$ cat config.mk
export PLATFORM = asap7
export DESIGN_NAME = sum_table_ctrl
export DESIGN_NICKNAME = d
export VERILOG_FILES = /design/src/rtl/sum_table_ctrl.sv
export SDC_FILE = /design/constraint.sdc
export NUM_CORES = 1
export LEC_CHECK = 0
export BUFFER_PORTS_ARGS = -buffer_cell BUFx2_ASAP7_75t_R
export CAP_MARGIN = 20
export CORE_MARGIN = 1
export CORE_UTILIZATION = 46
export CORNER = BC
export CTS_CLUSTER_DIAMETER = 25
export DETAILED_ROUTE_END_ITERATION = 10
export PLACE_DENSITY = 0.68
export SYNTH_ARGS = -nofsm -noshare
export SYNTH_HDL_FRONTEND = slang
export SYNTH_SLANG_ARGS = --single-unit
$ cat constraint.sdc
# times in ps, capacitances in fF
create_clock -name clk -period 300 [get_ports clk]
set_clock_uncertainty 15 [all_clocks]
set_input_delay 30 -clock clk [delete_from_list [all_inputs] [get_ports clk]]
set_output_delay 30 -clock clk [all_outputs]
set_load 10 [all_outputs]
$ cat src/rtl/sum_table_ctrl.sv
// Controller for a 2^(2*NW) x (NW+1) synchronous sum RAM: fills addr {a,b} with a+b,
// then serves 4-phase req/ack lookups through registered RAM reads.
module sum_table_ctrl #(
    parameter int unsigned NW = 4
) (
    input  logic              clk,
    input  logic              rst,
    input  logic              start,
    input  logic              req,
    input  logic [NW-1:0]     A,
    input  logic [NW-1:0]     B,
    output logic              busy,
    output logic              ready,
    output logic              ack,
    output logic [NW:0]       sum,
    output logic              err,
    output logic              ram_cs,
    output logic              ram_we,
    output logic [2*NW-1:0]   ram_addr,
    output logic [NW:0]       ram_din,
    input  logic [NW:0]       ram_dout
);

    localparam int unsigned AW = 2 * NW;
    localparam int unsigned DW = NW + 1;

    localparam logic [2:0] S_IDLE  = 3'd0;
    localparam logic [2:0] S_FILL  = 3'd1;
    localparam logic [2:0] S_READY = 3'd2;
    localparam logic [2:0] S_RD    = 3'd3;
    localparam logic [2:0] S_CAP   = 3'd4;

    localparam logic [AW-1:0] CNT_LAST = {AW{1'b1}};

    logic [2:0]    state_q,     state_d;
    logic [AW-1:0] cnt_q,       cnt_d;
    logic          busy_q,      busy_d;
    logic          ready_q,     ready_d;
    logic          ack_q,       ack_d;
    logic [DW-1:0] sum_q,       sum_d;
    logic          err_q,       err_d;
    logic          ram_cs_q,    ram_cs_d;
    logic          ram_we_q,    ram_we_d;
    logic [AW-1:0] ram_addr_q,  ram_addr_d;
    logic [DW-1:0] ram_din_q,   ram_din_d;
    logic          req_armed_q, req_armed_d;
    logic [NW-1:0] a_q,         a_d;
    logic [NW-1:0] b_q,         b_d;

    logic [AW-1:0] cnt_nxt;
    logic [DW-1:0] din_nxt;
    logic [DW-1:0] sum_ref;

    assign cnt_nxt = cnt_q + AW'(1);
    assign din_nxt = DW'(cnt_nxt[AW-1:NW]) + DW'(cnt_nxt[NW-1:0]);
    assign sum_ref = DW'(a_q) + DW'(b_q);

    // Next-state and registered-output logic
    always_comb begin
        state_d     = state_q;
        cnt_d       = cnt_q;
        busy_d      = busy_q;
        ready_d     = ready_q;
        ack_d       = 1'b0;
        sum_d       = sum_q;
        err_d       = err_q;
        ram_cs_d    = ram_cs_q;
        ram_we_d    = ram_we_q;
        ram_addr_d  = ram_addr_q;
        ram_din_d   = ram_din_q;
        req_armed_d = req ? req_armed_q : 1'b1;
        a_d         = a_q;
        b_d         = b_q;

        case (state_q)
            S_IDLE, S_READY: begin
                ram_cs_d = 1'b0;
                ram_we_d = 1'b0;
                if (start) begin
                    // First write (address 0, data 0) is issued on the accepting edge
                    state_d    = S_FILL;
                    cnt_d      = '0;
                    ram_addr_d = '0;
                    ram_din_d  = '0;
                    ram_cs_d   = 1'b1;
                    ram_we_d   = 1'b1;
                    busy_d     = 1'b1;
                    ready_d    = 1'b0;
                    err_d      = 1'b0;
                end else if (state_q == S_READY && req && req_armed_q && !ack_q) begin
                    state_d     = S_RD;
                    a_d         = A;
                    b_d         = B;
                    ram_cs_d    = 1'b1;
                    ram_we_d    = 1'b0;
                    ram_addr_d  = {A, B};
                    req_armed_d = 1'b0;
                end
            end
            S_FILL: begin
                if (cnt_q == CNT_LAST) begin
                    state_d  = S_READY;
                    ram_cs_d = 1'b0;
                    ram_we_d = 1'b0;
                    busy_d   = 1'b0;
                    ready_d  = 1'b1;
                end else begin
                    cnt_d      = cnt_nxt;
                    ram_addr_d = cnt_nxt;
                    ram_din_d  = din_nxt;
                end
            end
            S_RD: begin
                ram_cs_d = 1'b0;
                state_d  = S_CAP;
            end
            S_CAP: begin
                sum_d   = ram_dout;
                ack_d   = 1'b1;
                err_d   = err_q | (ram_dout != sum_ref);
                state_d = S_READY;
            end
            default: begin
                state_d = S_IDLE;
            end
        endcase
    end

    always_ff @(posedge clk or posedge rst) begin
        if (rst) begin
            state_q     <= S_IDLE;
            cnt_q       <= '0;
            busy_q      <= 1'b0;
            ready_q     <= 1'b0;
            ack_q       <= 1'b0;
            sum_q       <= '0;
            err_q       <= 1'b0;
            ram_cs_q    <= 1'b0;
            ram_we_q    <= 1'b0;
            ram_addr_q  <= '0;
            ram_din_q   <= '0;
            req_armed_q <= 1'b1;
            a_q         <= '0;
            b_q         <= '0;
        end else begin
            state_q     <= state_d;
            cnt_q       <= cnt_d;
            busy_q      <= busy_d;
            ready_q     <= ready_d;
            ack_q       <= ack_d;
            sum_q       <= sum_d;
            err_q       <= err_d;
            ram_cs_q    <= ram_cs_d;
            ram_we_q    <= ram_we_d;
            ram_addr_q  <= ram_addr_d;
            ram_din_q   <= ram_din_d;
            req_armed_q <= req_armed_d;
            a_q         <= a_d;
            b_q         <= b_d;
        end
    end

    assign busy     = busy_q;
    assign ready    = ready_q;
    assign ack      = ack_q;
    assign sum      = sum_q;
    assign err      = err_q;
    assign ram_cs   = ram_cs_q;
    assign ram_we   = ram_we_q;
    assign ram_addr = ram_addr_q;
    assign ram_din  = ram_din_q;

endmodule

Word-level counts from Yosys, hierarchy flattened:

Cells that the tools add are included.

* bits in registers: 44
* bits of input ports: 17
* word-level logic and storage cells: 76

* add/sub/neg operators: 3
* equal/unequal tests: 10
* muxes and demuxes: 30
* bitwise operators: 2
* reduce and logical (&&, ||, !) cells: 17

Operator list (count)
* 8-bit two-way mux: 4
* 8-bit one-hot mux with 2 select lines: 2
* 1-bit two-way mux: 12
* 3-bit one-hot mux with 4 select lines: 1
* 3-bit AND reduction: 4
* 4-bit by 4-bit adder with 5-bit output: 2
* 5-bit two-way mux: 2
* 5-bit one-hot mux with 2 select lines: 1
* 3-bit two-way mux: 3
* 8-bit by 1-bit adder with 8-bit output (second input constant): 1
* 8-bit == test (second input constant): 1
* 1-bit one-hot mux with 2 select lines: 4
* 2-bit AND reduction: 4
* 3-bit by 2-bit == test with 1-bit output (second input constant): 2
* 2-bit inequality test (second input constant): 3
* 5-bit inequality test: 1
* 2-bit nonzero test: 2
* 3-bit by 1-bit == test with 1-bit output (second input constant): 1
* 3-bit == test (second input constant): 1
* 1-bit logical AND: 3
* 3-bit logical NOT: 1
* 3-bit inequality test (second input constant): 1
* 1-bit one-hot mux with 3 select lines: 1
* 3-bit nonzero test: 1
* 4 further kinds: 4

Depth between registers and ports, before layout:

Gate-level depths: netlist of the first run.

* depth in word-level cells: 7
* gate-level depth with buffers: 9

Worst setup path after synthesis of the first run:

OpenSTA, ideal clock, no wires.

* path type: register -> register
* from: register cnt_q[4]
* to: register ram_din_q[2] (netlist: ram_din[2])
* setup time: 15.0 ps
* arrival time: 226.6 ps
* required time: 270.0 ps
* path slack: 43.4 ps
* stages on the path, launching flop included: 8
* path buffers: 1
* period minus slack after synthesis: 256.6 ps
* path through: DFFASRHQNx1 OR5x1 BUFx6f XNOR2x2 FAx1 XNOR2x2 XNOR2x2 AO32x1

* longest elaborated chain between the ends: 4
* elaborated cells on any way between the ends: 7
* classes of those cells: add/sub: 2; eq/ne: 2; mux: 2; reduce/logical: 1

RTL lines
* start, declared: RTL line 36 `logic [AW-1:0] cnt_q, cnt_d;`
* start signal, assigned: RTL line 147 `cnt_q <= cnt_d;`
* 8-bit by 1-bit adder with 8-bit output: RTL line 54 `assign cnt_nxt = cnt_q + AW'(1);`
* 4-bit by 4-bit adder with 5-bit output: RTL line 55 `assign din_nxt = DW'(cnt_nxt[AW-1:NW]) + DW'(cnt_nxt[NW-1:0]);`
* 5-bit two-way mux: RTL line 101 `if (cnt_q == CNT_LAST) begin`
* 5-bit one-hot mux with 2 select lines: RTL line 75 `case (state_q)`
* end signal, assigned: RTL line 156 `ram_din_q <= ram_din_d;`
* end, declared: RTL line 45 `logic [DW-1:0] ram_din_q, ram_din_d;`

Parallel ways exist; a longest one is shown, timed or not. The select of a mux whose other input is x is not followed.
A chain may end at the register's enable or synchronous reset.

Worst setup path in the final report of the first run:

* from: register cnt_q[3]
* to: register ram_din_q[2] (netlist: ram_din[2])

The elaborated chain is that of the path after synthesis.

==> flow_summary.toml, run 1 <==
[power_and_ir_drop]
p_leak_nw = 22.7
ir_drop_v = 0.00648
p_per_area_mw_per_mm2 = 30900

[cells_and_area]
area_delta_synth_final_pct = 23.8
drive_gt1_frac = 0.412
final_cell_mix = "BUFx2 (71), DFFASRHQNx1 (44), TIEHIx1 (44), INVx1 (40), OA21x2 (24)"
n_antenna_cell = 0
layout.nets = 382
final_common_cell = "BUFx2"

[drt]
vias = 2689
first_pass_iters = 3
route.layer.m2.wl_um = 278
ant_nets = 0
via_per_inst = 6.28
wl_per_cell_um = 1.63
drcViolationCount = 0
dr_wl_m3_um = 331
drt_iter0_drc = 57
totalWireLength_um = 696
dr_wl_m4_um = 60

[clocking]
cts_tree = "done"
clockRootBuffer = "BUFx2"
clk_path_buf_depth = 2
cts_buffers = 5
clk_pin_slew_ps = 30
htree_levels = 2
cts_num_sinks = 44
ctsResizeCount = 0
clk_latency_ps = 40

[setup_path]
required_ps = 312
ff2ff_setup_slack_ps = 33
cp_top_family = "XOR/XNOR gates"
critPathLaunchType = "flip-flop"
path_class = "flip-flop to flip-flop"
cp.buffers_inverters = 0
r2r-start = "cnt_q[3]"
reg2reg_depth = 6
worstPathArrival_ps = 278
r2r-end = "ram_din[2]"
cpMostUsedCell = "XNOR2x2"
end_kind = "flip-flop"
crit_chain = "OR5x1 > XNOR2x2 > FAx1 > XNOR2x2 > XNOR2x2 > AO32x1"
slowest_delay_ps = 55
crit_fanout = 7
critPathSlowestCell = "OR5x1"

[yosys]
netlist_area_sq_um = 37.1
ys.flop_type = "DFFASRHQNx1"
ys_seq_area_frac = 0.450
ys_seq_elements = 44
ys_types = 35
syn-instance-count = 251
syn_avg_cell_area_sq_um = 0.148
yosys_warnings = 1
synth-async-reset-ratio = 1.00

[floorplanning]
core_sq_um = 77.0
die_y_um = 11.0
fp.dieArea_sq_um = 121
io_pins = 41
fp.dieW_um = 11.0
placementRows = 32
initial_core_util = 0.482

[outcome]
outcome = "completed"

[sta]
period_needed_ps = 267
rsz0062_at_grt = "no"
fin_tns_setup_ps = 0
drv_slew = 0
setup_viol = 0
finalCritPeriodShare = 0.889
clock.fmax_ghz = 3.75
worst_slew_pin_slew_ps = 122
hold_viol = 0
max_slew_margin = 0.619
timing.final.ws_setup_ps = 33.2

[min_path]
worstHoldPathCells = 3
hold_path.class = "input port to flip-flop"
worstHoldEndpoint = "sum[3]"
min_from = "ram_dout[3]"

[place]
place_congestion = 0.530
portBuffers = 40
place_ws_ps = 39.9
dp_hpwl_um = 521

[global_route]
grt_pass1_vias = 2514
grt-ovfl-total = 0
grt_first_pass_wirelength_um = 1180
grt_max_degree = 29
track_usage = 0.0740

[job]
max_cap_viol_count = 0
[timing repair]
action,in CTS,in global routing
endpoints found under the hold margin,34,0
setup buffers,0,0
hold buffers,26,0
[final cells by class]
cell class	count	area, sq um
clock buffer	7	0.714
clock inverter	1	0.0729
fill	429	31.0
inverter	41	1.85
multi-input combinational	152	17.2
sequential	44	16.7
tap	64	1.87
tie	44	1.92
timing repair buffer	75	5.60
[synthesized netlist by cell type, types with 4 or more instances]
master       number  area (sq um)
XNOR2x2           9          1.44
AND2x2           11         0.962
AO32x1            5         0.583
OA211x2           4         0.467
BUFx2             7         0.510
AO21x1            9         0.787
AO221x1           9          1.31
NOR2x1            7         0.612
OA21x2           24          2.45
OR3x1             6         0.525
XOR2x2            7          1.12
AND3x1            7         0.612
BUFx6f            4         0.583
INVx1            40          1.75
OAI21x1           6         0.700
OR2x2             4         0.350
DFFASRHQNx1      44          16.7
NAND2x1          20          1.75
[where the power goes]
group	leakage, nW	total, mW	switching, mW	internal, mW
Sequential	5.03	0.404	0.0734	0.331
Combinational	17.1	0.887	0.490	0.397
Clock	0.571	0.126	0.0719	0.0546
[kinds of logic (layout without fill, tap and decap cells)]
group,count (synthesis),count (layout),synth area share
compound gates,71,71,0.227
xor+xnor,16,16,0.0692
fa+ha+maj,4,4,0.0181
buf+inv,54,124,0.0849
flops,44,44,0.450
other cells,1,44,0.00118
simple gates,61,61,0.150
[routing by layer]
metal / vias to the layer above / track usage / share of wire
M2: 1504 / 0.181 / 0.40
M3: 142 / 0.139 / 0.48
M6: 0 / 0 / 0
M4: 30 / 0.0178 / 0.086
M5: 0 / 0.0264 / 0.036
M1: 1013 / - / -
M7: - / 0 / 0
[registers in the layout (all words and copies together), names as in the netlist]
name and flops:
ram_cs 1, req_armed_q 1, b_q 4, ram_din 5, cnt_q 8, err 1
busy 1, sum 5, state_q 3, ack 1, ram_we 1, ram_addr 8
ready 1, a_q 4
[metrics by stage]
stage | util | total power, mW | area (sq um) | hold WS, ps | instances
after global placement | 0.562 | 1.28 | 43.3 | 23.3 | 394
after floorplan | - | 1.17 | 39.0 | 19.9 | 294
after CTS | 0.597 | 1.42 | 45.9 | 0.152 | 428
final | 0.597 | 1.42 | 45.9 | 0.778 | 428
after global routing | 0.597 | 1.46 | 45.9 | 0.236 | 428
after detailed placement | 0.562 | 1.29 | 43.3 | 23.6 | 394
[tightest hold or removal path: cells and delay by family]
family	cells	cell delay, ps
buffers and inverters	2	24
AOI/OAI and AO/OA	1	16
[worst max-delay path by stage]
stage / start / slack, ps / cells past startpoint / to
2_1_floorplan: cnt_q[4] / 43 / 7 / ram_din[2]
3_3_place_gp: cnt_q[3] / 42 / 6 / ram_din[2]
3_5_place_dp: cnt_q[3] / 40 / 6 / ram_din[2]
4_1_cts: cnt_q[3] / 33 / 6 / ram_din[2]
5_1_grt: cnt_q[3] / 27 / 6 / ram_din[2]
6_report: cnt_q[3] / 33 / 6 / ram_din[2]
No activity file was read; power rests on OpenSTA's default activity.
==> run 2, diff against run 1 <==
CAP_MARGIN = unset   (was 20)
CELL_PAD_IN_SITES_DETAIL_PLACEMENT = 0   (was unset)
CELL_PAD_IN_SITES_GLOBAL_PLACEMENT = 1   (was unset)
PLACE_DENSITY = unset   (was 0.68)
PLACE_DENSITY_LB_ADDON = 0.1   (was unset)
REMOVE_ABC_BUFFERS = 1   (was unset)
==> flow_summary.toml, run 2 (synthesis results as in run 1) <==
[outcome]
outcome = "completed"

[setup_path]
cp_top_family = "compound AO/OA/AOI/OAI gates"
crit_fanout = 10
crit_chain = "OR5x1 > BUFx3 > OR3x1 > AOI21x1 > INVx5 > OA211x2 > AOI21x1"
path_class = "flip-flop to flip-flop"
end_kind = "flip-flop"
required_ps = 313
cp.buffers_inverters = 2
critPathSlowestCell = "DFFASRHQNx1"
slowest_delay_ps = 52
worstPathArrival_ps = 266
critPathLaunchType = "flip-flop"
cpMostUsedCell = "AOI21x1"

[min_path]
hold_path.class = "input port to flip-flop"

[drt]
ant_nets = 0
vias = 2576
drcViolationCount = 0
drt_iter0_drc = 65
wl_per_cell_um = 1.60
via_per_inst = 6.00
dr_wl_m3_um = 320
dr_wl_m4_um = 58
first_pass_iters = 4
route.layer.m2.wl_um = 288
totalWireLength_um = 686
highest-signal-layer = "M5"

[floorplanning]
die_y_um = 11.0
core_sq_um = 77.0
initial_core_util = 0.482
fp.dieW_um = 11.0
placementRows = 32
fp.dieArea_sq_um = 121
io_pins = 41

[cells_and_area]
n_antenna_cell = 0
drive_gt1_frac = 0.414
final_common_cell = "BUFx2"
layout.nets = 383
area_delta_synth_final_pct = 23.8
stdcell_area_sq_um = 45.9
final_cell_mix = "BUFx2 (73), DFFASRHQNx1 (44), TIEHIx1 (44), INVx1 (40), OA21x2 (24)"

[place]
portBuffers = 40
place_congestion = 0.543
dp_hpwl_um = 515
dpl_cell_area_sq_um = 43.3

[clocking]
clk_latency_ps = 40
htree_levels = 2
cts_num_sinks = 44
clockRootBuffer = "BUFx2"
cts_tree = "done"
cts_buffers = 5
clk_path_buf_depth = 2
ctsResizeCount = 0
clk_pin_slew_ps = 29

[sta]
rsz0062_at_grt = "no"
period_needed_ps = 253
drv_slew = 0
finalCritPeriodShare = 0.843
clock.fmax_ghz = 3.95
fin_tns_setup_ps = 0
setup_viol = 0
worst_slew_pin_slew_ps = 117
max_slew_margin = 0.634
hold_viol = 0

[power_and_ir_drop]
p_per_area_mw_per_mm2 = 30600
p_leak_nw = 22.7
ir_drop_v = 0.00623

[global_route]
track_usage = 0.0718
grt-ovfl-total = 0
grt_first_pass_wirelength_um = 1140
grt_max_degree = 45
grt_pass1_vias = 2363

[job]
max_cap_viol_count = 0
## run 2: changes by cell type in the layout (fill, tap and decap cells not counted), sizes merged
cell  before  now
INV       42   41
BUF       82   84
## run 2: layout make-up
cell class / instances / area (sq um)
inverter: 41 / 1.85
timing repair buffer: 76 / 5.69
sequential: 44 / 16.7
multi-input combinational: 152 / 17.2
tie: 44 / 1.92
fill: 443 / 31.1
clock buffer: 8 / 0.685
tap: 64 / 1.87
## run 2: path summary, 6_finish.rpt
kind                               end     start  slack (ps)  cells after the start
min in group asynchronous       sum[1]       rst          12                      4
max                        ram_addr[4]  cnt_q[3]          47                      7
max reg2reg                ram_addr[4]  cnt_q[3]          47                      7
min reg2reg                      ready     ready          24                      1
min                        req_armed_q       req           1                      4
max in group asynchronous  req_armed_q       rst         215                      4
## run 2: report_power, final
| part | internal (mW) | leakage [nW] | switching, mW | total (mW) |
|---|---|---|---|---|
| Combinational | 0.397 | 17.2 | 0.489 | 0.885 |
| Clock | 0.0460 | 0.457 | 0.0683 | 0.114 |
| Sequential | 0.331 | 5.03 | 0.0734 | 0.404 |
## run 2: what timing repair did
item                                   4_1_cts  5_1_grt
setup buffers                                0        0
hold buffers                                20        6
endpoints found under the hold margin       14        6
## run 2: stage by stage
stage / util / hold WS, ps / total power [mW] / setup WS [ps] / std cells
after floorplan: - / 19.9 / 1.15 / 30.0 / 281
after global placement: 0.563 / 23.4 / 1.29 / 52.6 / 395
after detailed placement: 0.563 / 24.1 / 1.29 / 50.3 / 395
after CTS: 0.591 / 0.00139 / 1.41 / 47.9 / 423
after global routing: 0.597 / 0.477 / 1.45 / 39.3 / 429
final: 0.597 / 1.31 / 1.40 / 47.0 / 429
## run 2: layer usage
layer	up-vias	global-route usage
M2	1409	0.176
M1	1015	-
M6	0	0
M5	0	0.0192
M3	129	0.133
M7	-	0
M4	23	0.0254
## run 2: worst min-delay path, delay by kind of cell
family	cells	cell delay (ps)
simple gates	2	18
buf+inv	2	23
==> run 3, diff against run 2 <==
clock period = 250 ps   (was 300 ps; I/O delays follow)
==> flow_summary.toml, run 3 (synthesis results as in run 1) <==
[clocking]
hold_buffers = 29
postCtsSetupBuffers = 0
clk_latency_ps = 40
clk_pin_slew_ps = 28
clk_path_buf_depth = 2
cts_tree = "done"
htree_levels = 2
clockRootBuffer = "BUFx2"
cts_num_sinks = 44
cts_buffers = 5
ctsResizeCount = 0

[global_route]
grt-ovfl-total = 0
track_usage = 0.0746
grt_max_degree = 45
grt-busiest-layer = "M2"
m3_usage = 0.137
m2_usage = 0.184
grt_use_m4 = 0.0268
grt_first_pass_wirelength_um = 1180
grt_pass1_vias = 2448

[drt]
totalWireLength_um = 712
ant_nets = 0
drcViolationCount = 0
via_per_inst = 6.05
vias = 2652
drt_iter0_drc = 59
wl_per_cell_um = 1.63
first_pass_iters = 3

[floorplanning]
core_sq_um = 77.0
fp.dieArea_sq_um = 121
fp.dieW_um = 11.0
placementRows = 32
die_y_um = 11.0
io_pins = 41
initial_core_util = 0.482

[setup_path]
crit_chain = "OR5x1 > XNOR2x2 > FAx1 > XNOR2x2 > XNOR2x2 > AO32x1"
required_ps = 262
critPathSlowestCell = "DFFASRHQNx1"
worstPathArrival_ps = 246
cpMostUsedCell = "XNOR2x2"
end_kind = "flip-flop"
path_class = "flip-flop to flip-flop"
critPathLaunchType = "flip-flop"
cp.buffers_inverters = 0
slowest_delay_ps = 46
crit_fanout = 4
cp_top_family = "XOR/XNOR gates"

[cells_and_area]
n_antenna_cell = 0
final_common_cell = "BUFx2"
fillers = 450
layout.nets = 392
drive_gt1_frac = 0.428
area_delta_synth_final_pct = 25.8
final_cell_mix = "BUFx2 (76), DFFASRHQNx1 (44), TIEHIx1 (44), INVx1 (40), OA21x2 (24)"

[sta]
timing.final.ws_setup_ps = 15.8
drv_slew = 0
finalCritPeriodShare = 0.937
clock.fmax_ghz = 4.27
whs_ps = 6.06
period_needed_ps = 234
fin_tns_setup_ps = 0
hold_viol = 0
max_slew_margin = 0.666
rsz0062_at_grt = "no"
worst_slew_pin_slew_ps = 107
setup_viol = 0

[power_and_ir_drop]
p_leak_nw = 23.5
p_per_area_mw_per_mm2 = 36600
ir_drop_v = 0.00826

[outcome]
outcome = "completed"

[place]
dp_hpwl_um = 531
place_congestion = 0.554
place_ws_ps = 20.7
portBuffers = 40

[min_path]
hold_path.class = "input port to asynchronous set/reset pin"

[job]
max_cap_viol_count = 0
==> run 3: changes by cell type in the layout (fill, tap and decap cells not counted), sizes merged <==
| cell | change |
|---|---|
| BUF | +9 |
==> run 3: final cells by class <==
class                      count  area, sq um  area share
multi-input combinational    152         17.2       0.369
clock buffer                   8        0.685      0.0147
tap                           64         1.87      0.0400
timing repair buffer          85         6.43       0.138
tie                           44         1.92      0.0412
inverter                      41         1.85      0.0397
sequential                    44         16.7       0.357
==> run 3: routing by layer <==
metal / part of all wire / wire, um
M7: 0 / 0
M6: 0 / 0
M5: 0.025 / 18
M4: 0.093 / 66
M3: 0.46 / 326
M2: 0.42 / 301
==> run 3: worst paths after layout <==
path,to,depth (start not counted),startpoint,slack (ps)
max in group asynchronous,req_armed_q,4,rst,171
max reg2reg,ram_din[2],6,cnt_q[4],16
min,sum[4],4,rst,6
min in group clk,b_q[1],4,B[1],6
max,ram_din[2],6,cnt_q[4],16
min reg2reg,ready,1,ready,24
==> run 3: report_power, final <==
part / internal (mW) / leakage [nW] / switching (mW) / total [mW]
sequential: 0.397 / 5.03 / 0.0805 / 0.477
clock: 0.0552 / 0.457 / 0.0821 / 0.137
combinational: 0.494 / 18.0 / 0.599 / 1.09
==> run 3: worst register-to-register path: stages, from the launching register on <==
cell and delay [ps]:
DFFASRHQNx1 46, OR5x1 43, XNOR2x2 27, FAx1 23, XNOR2x2 30, XNOR2x2 20, AO32x1 17
==> run 3: through the flow <==
step	utilization	instance area (sq um)	instances	total power, mW
floorplan	-	37.7	281	1.38
global placement	0.570	43.9	401	1.57
detailed placement	0.570	43.9	401	1.57
CTS	0.606	46.7	438	1.72
global route	0.606	46.7	438	1.77
finish	0.606	46.7	438	1.71
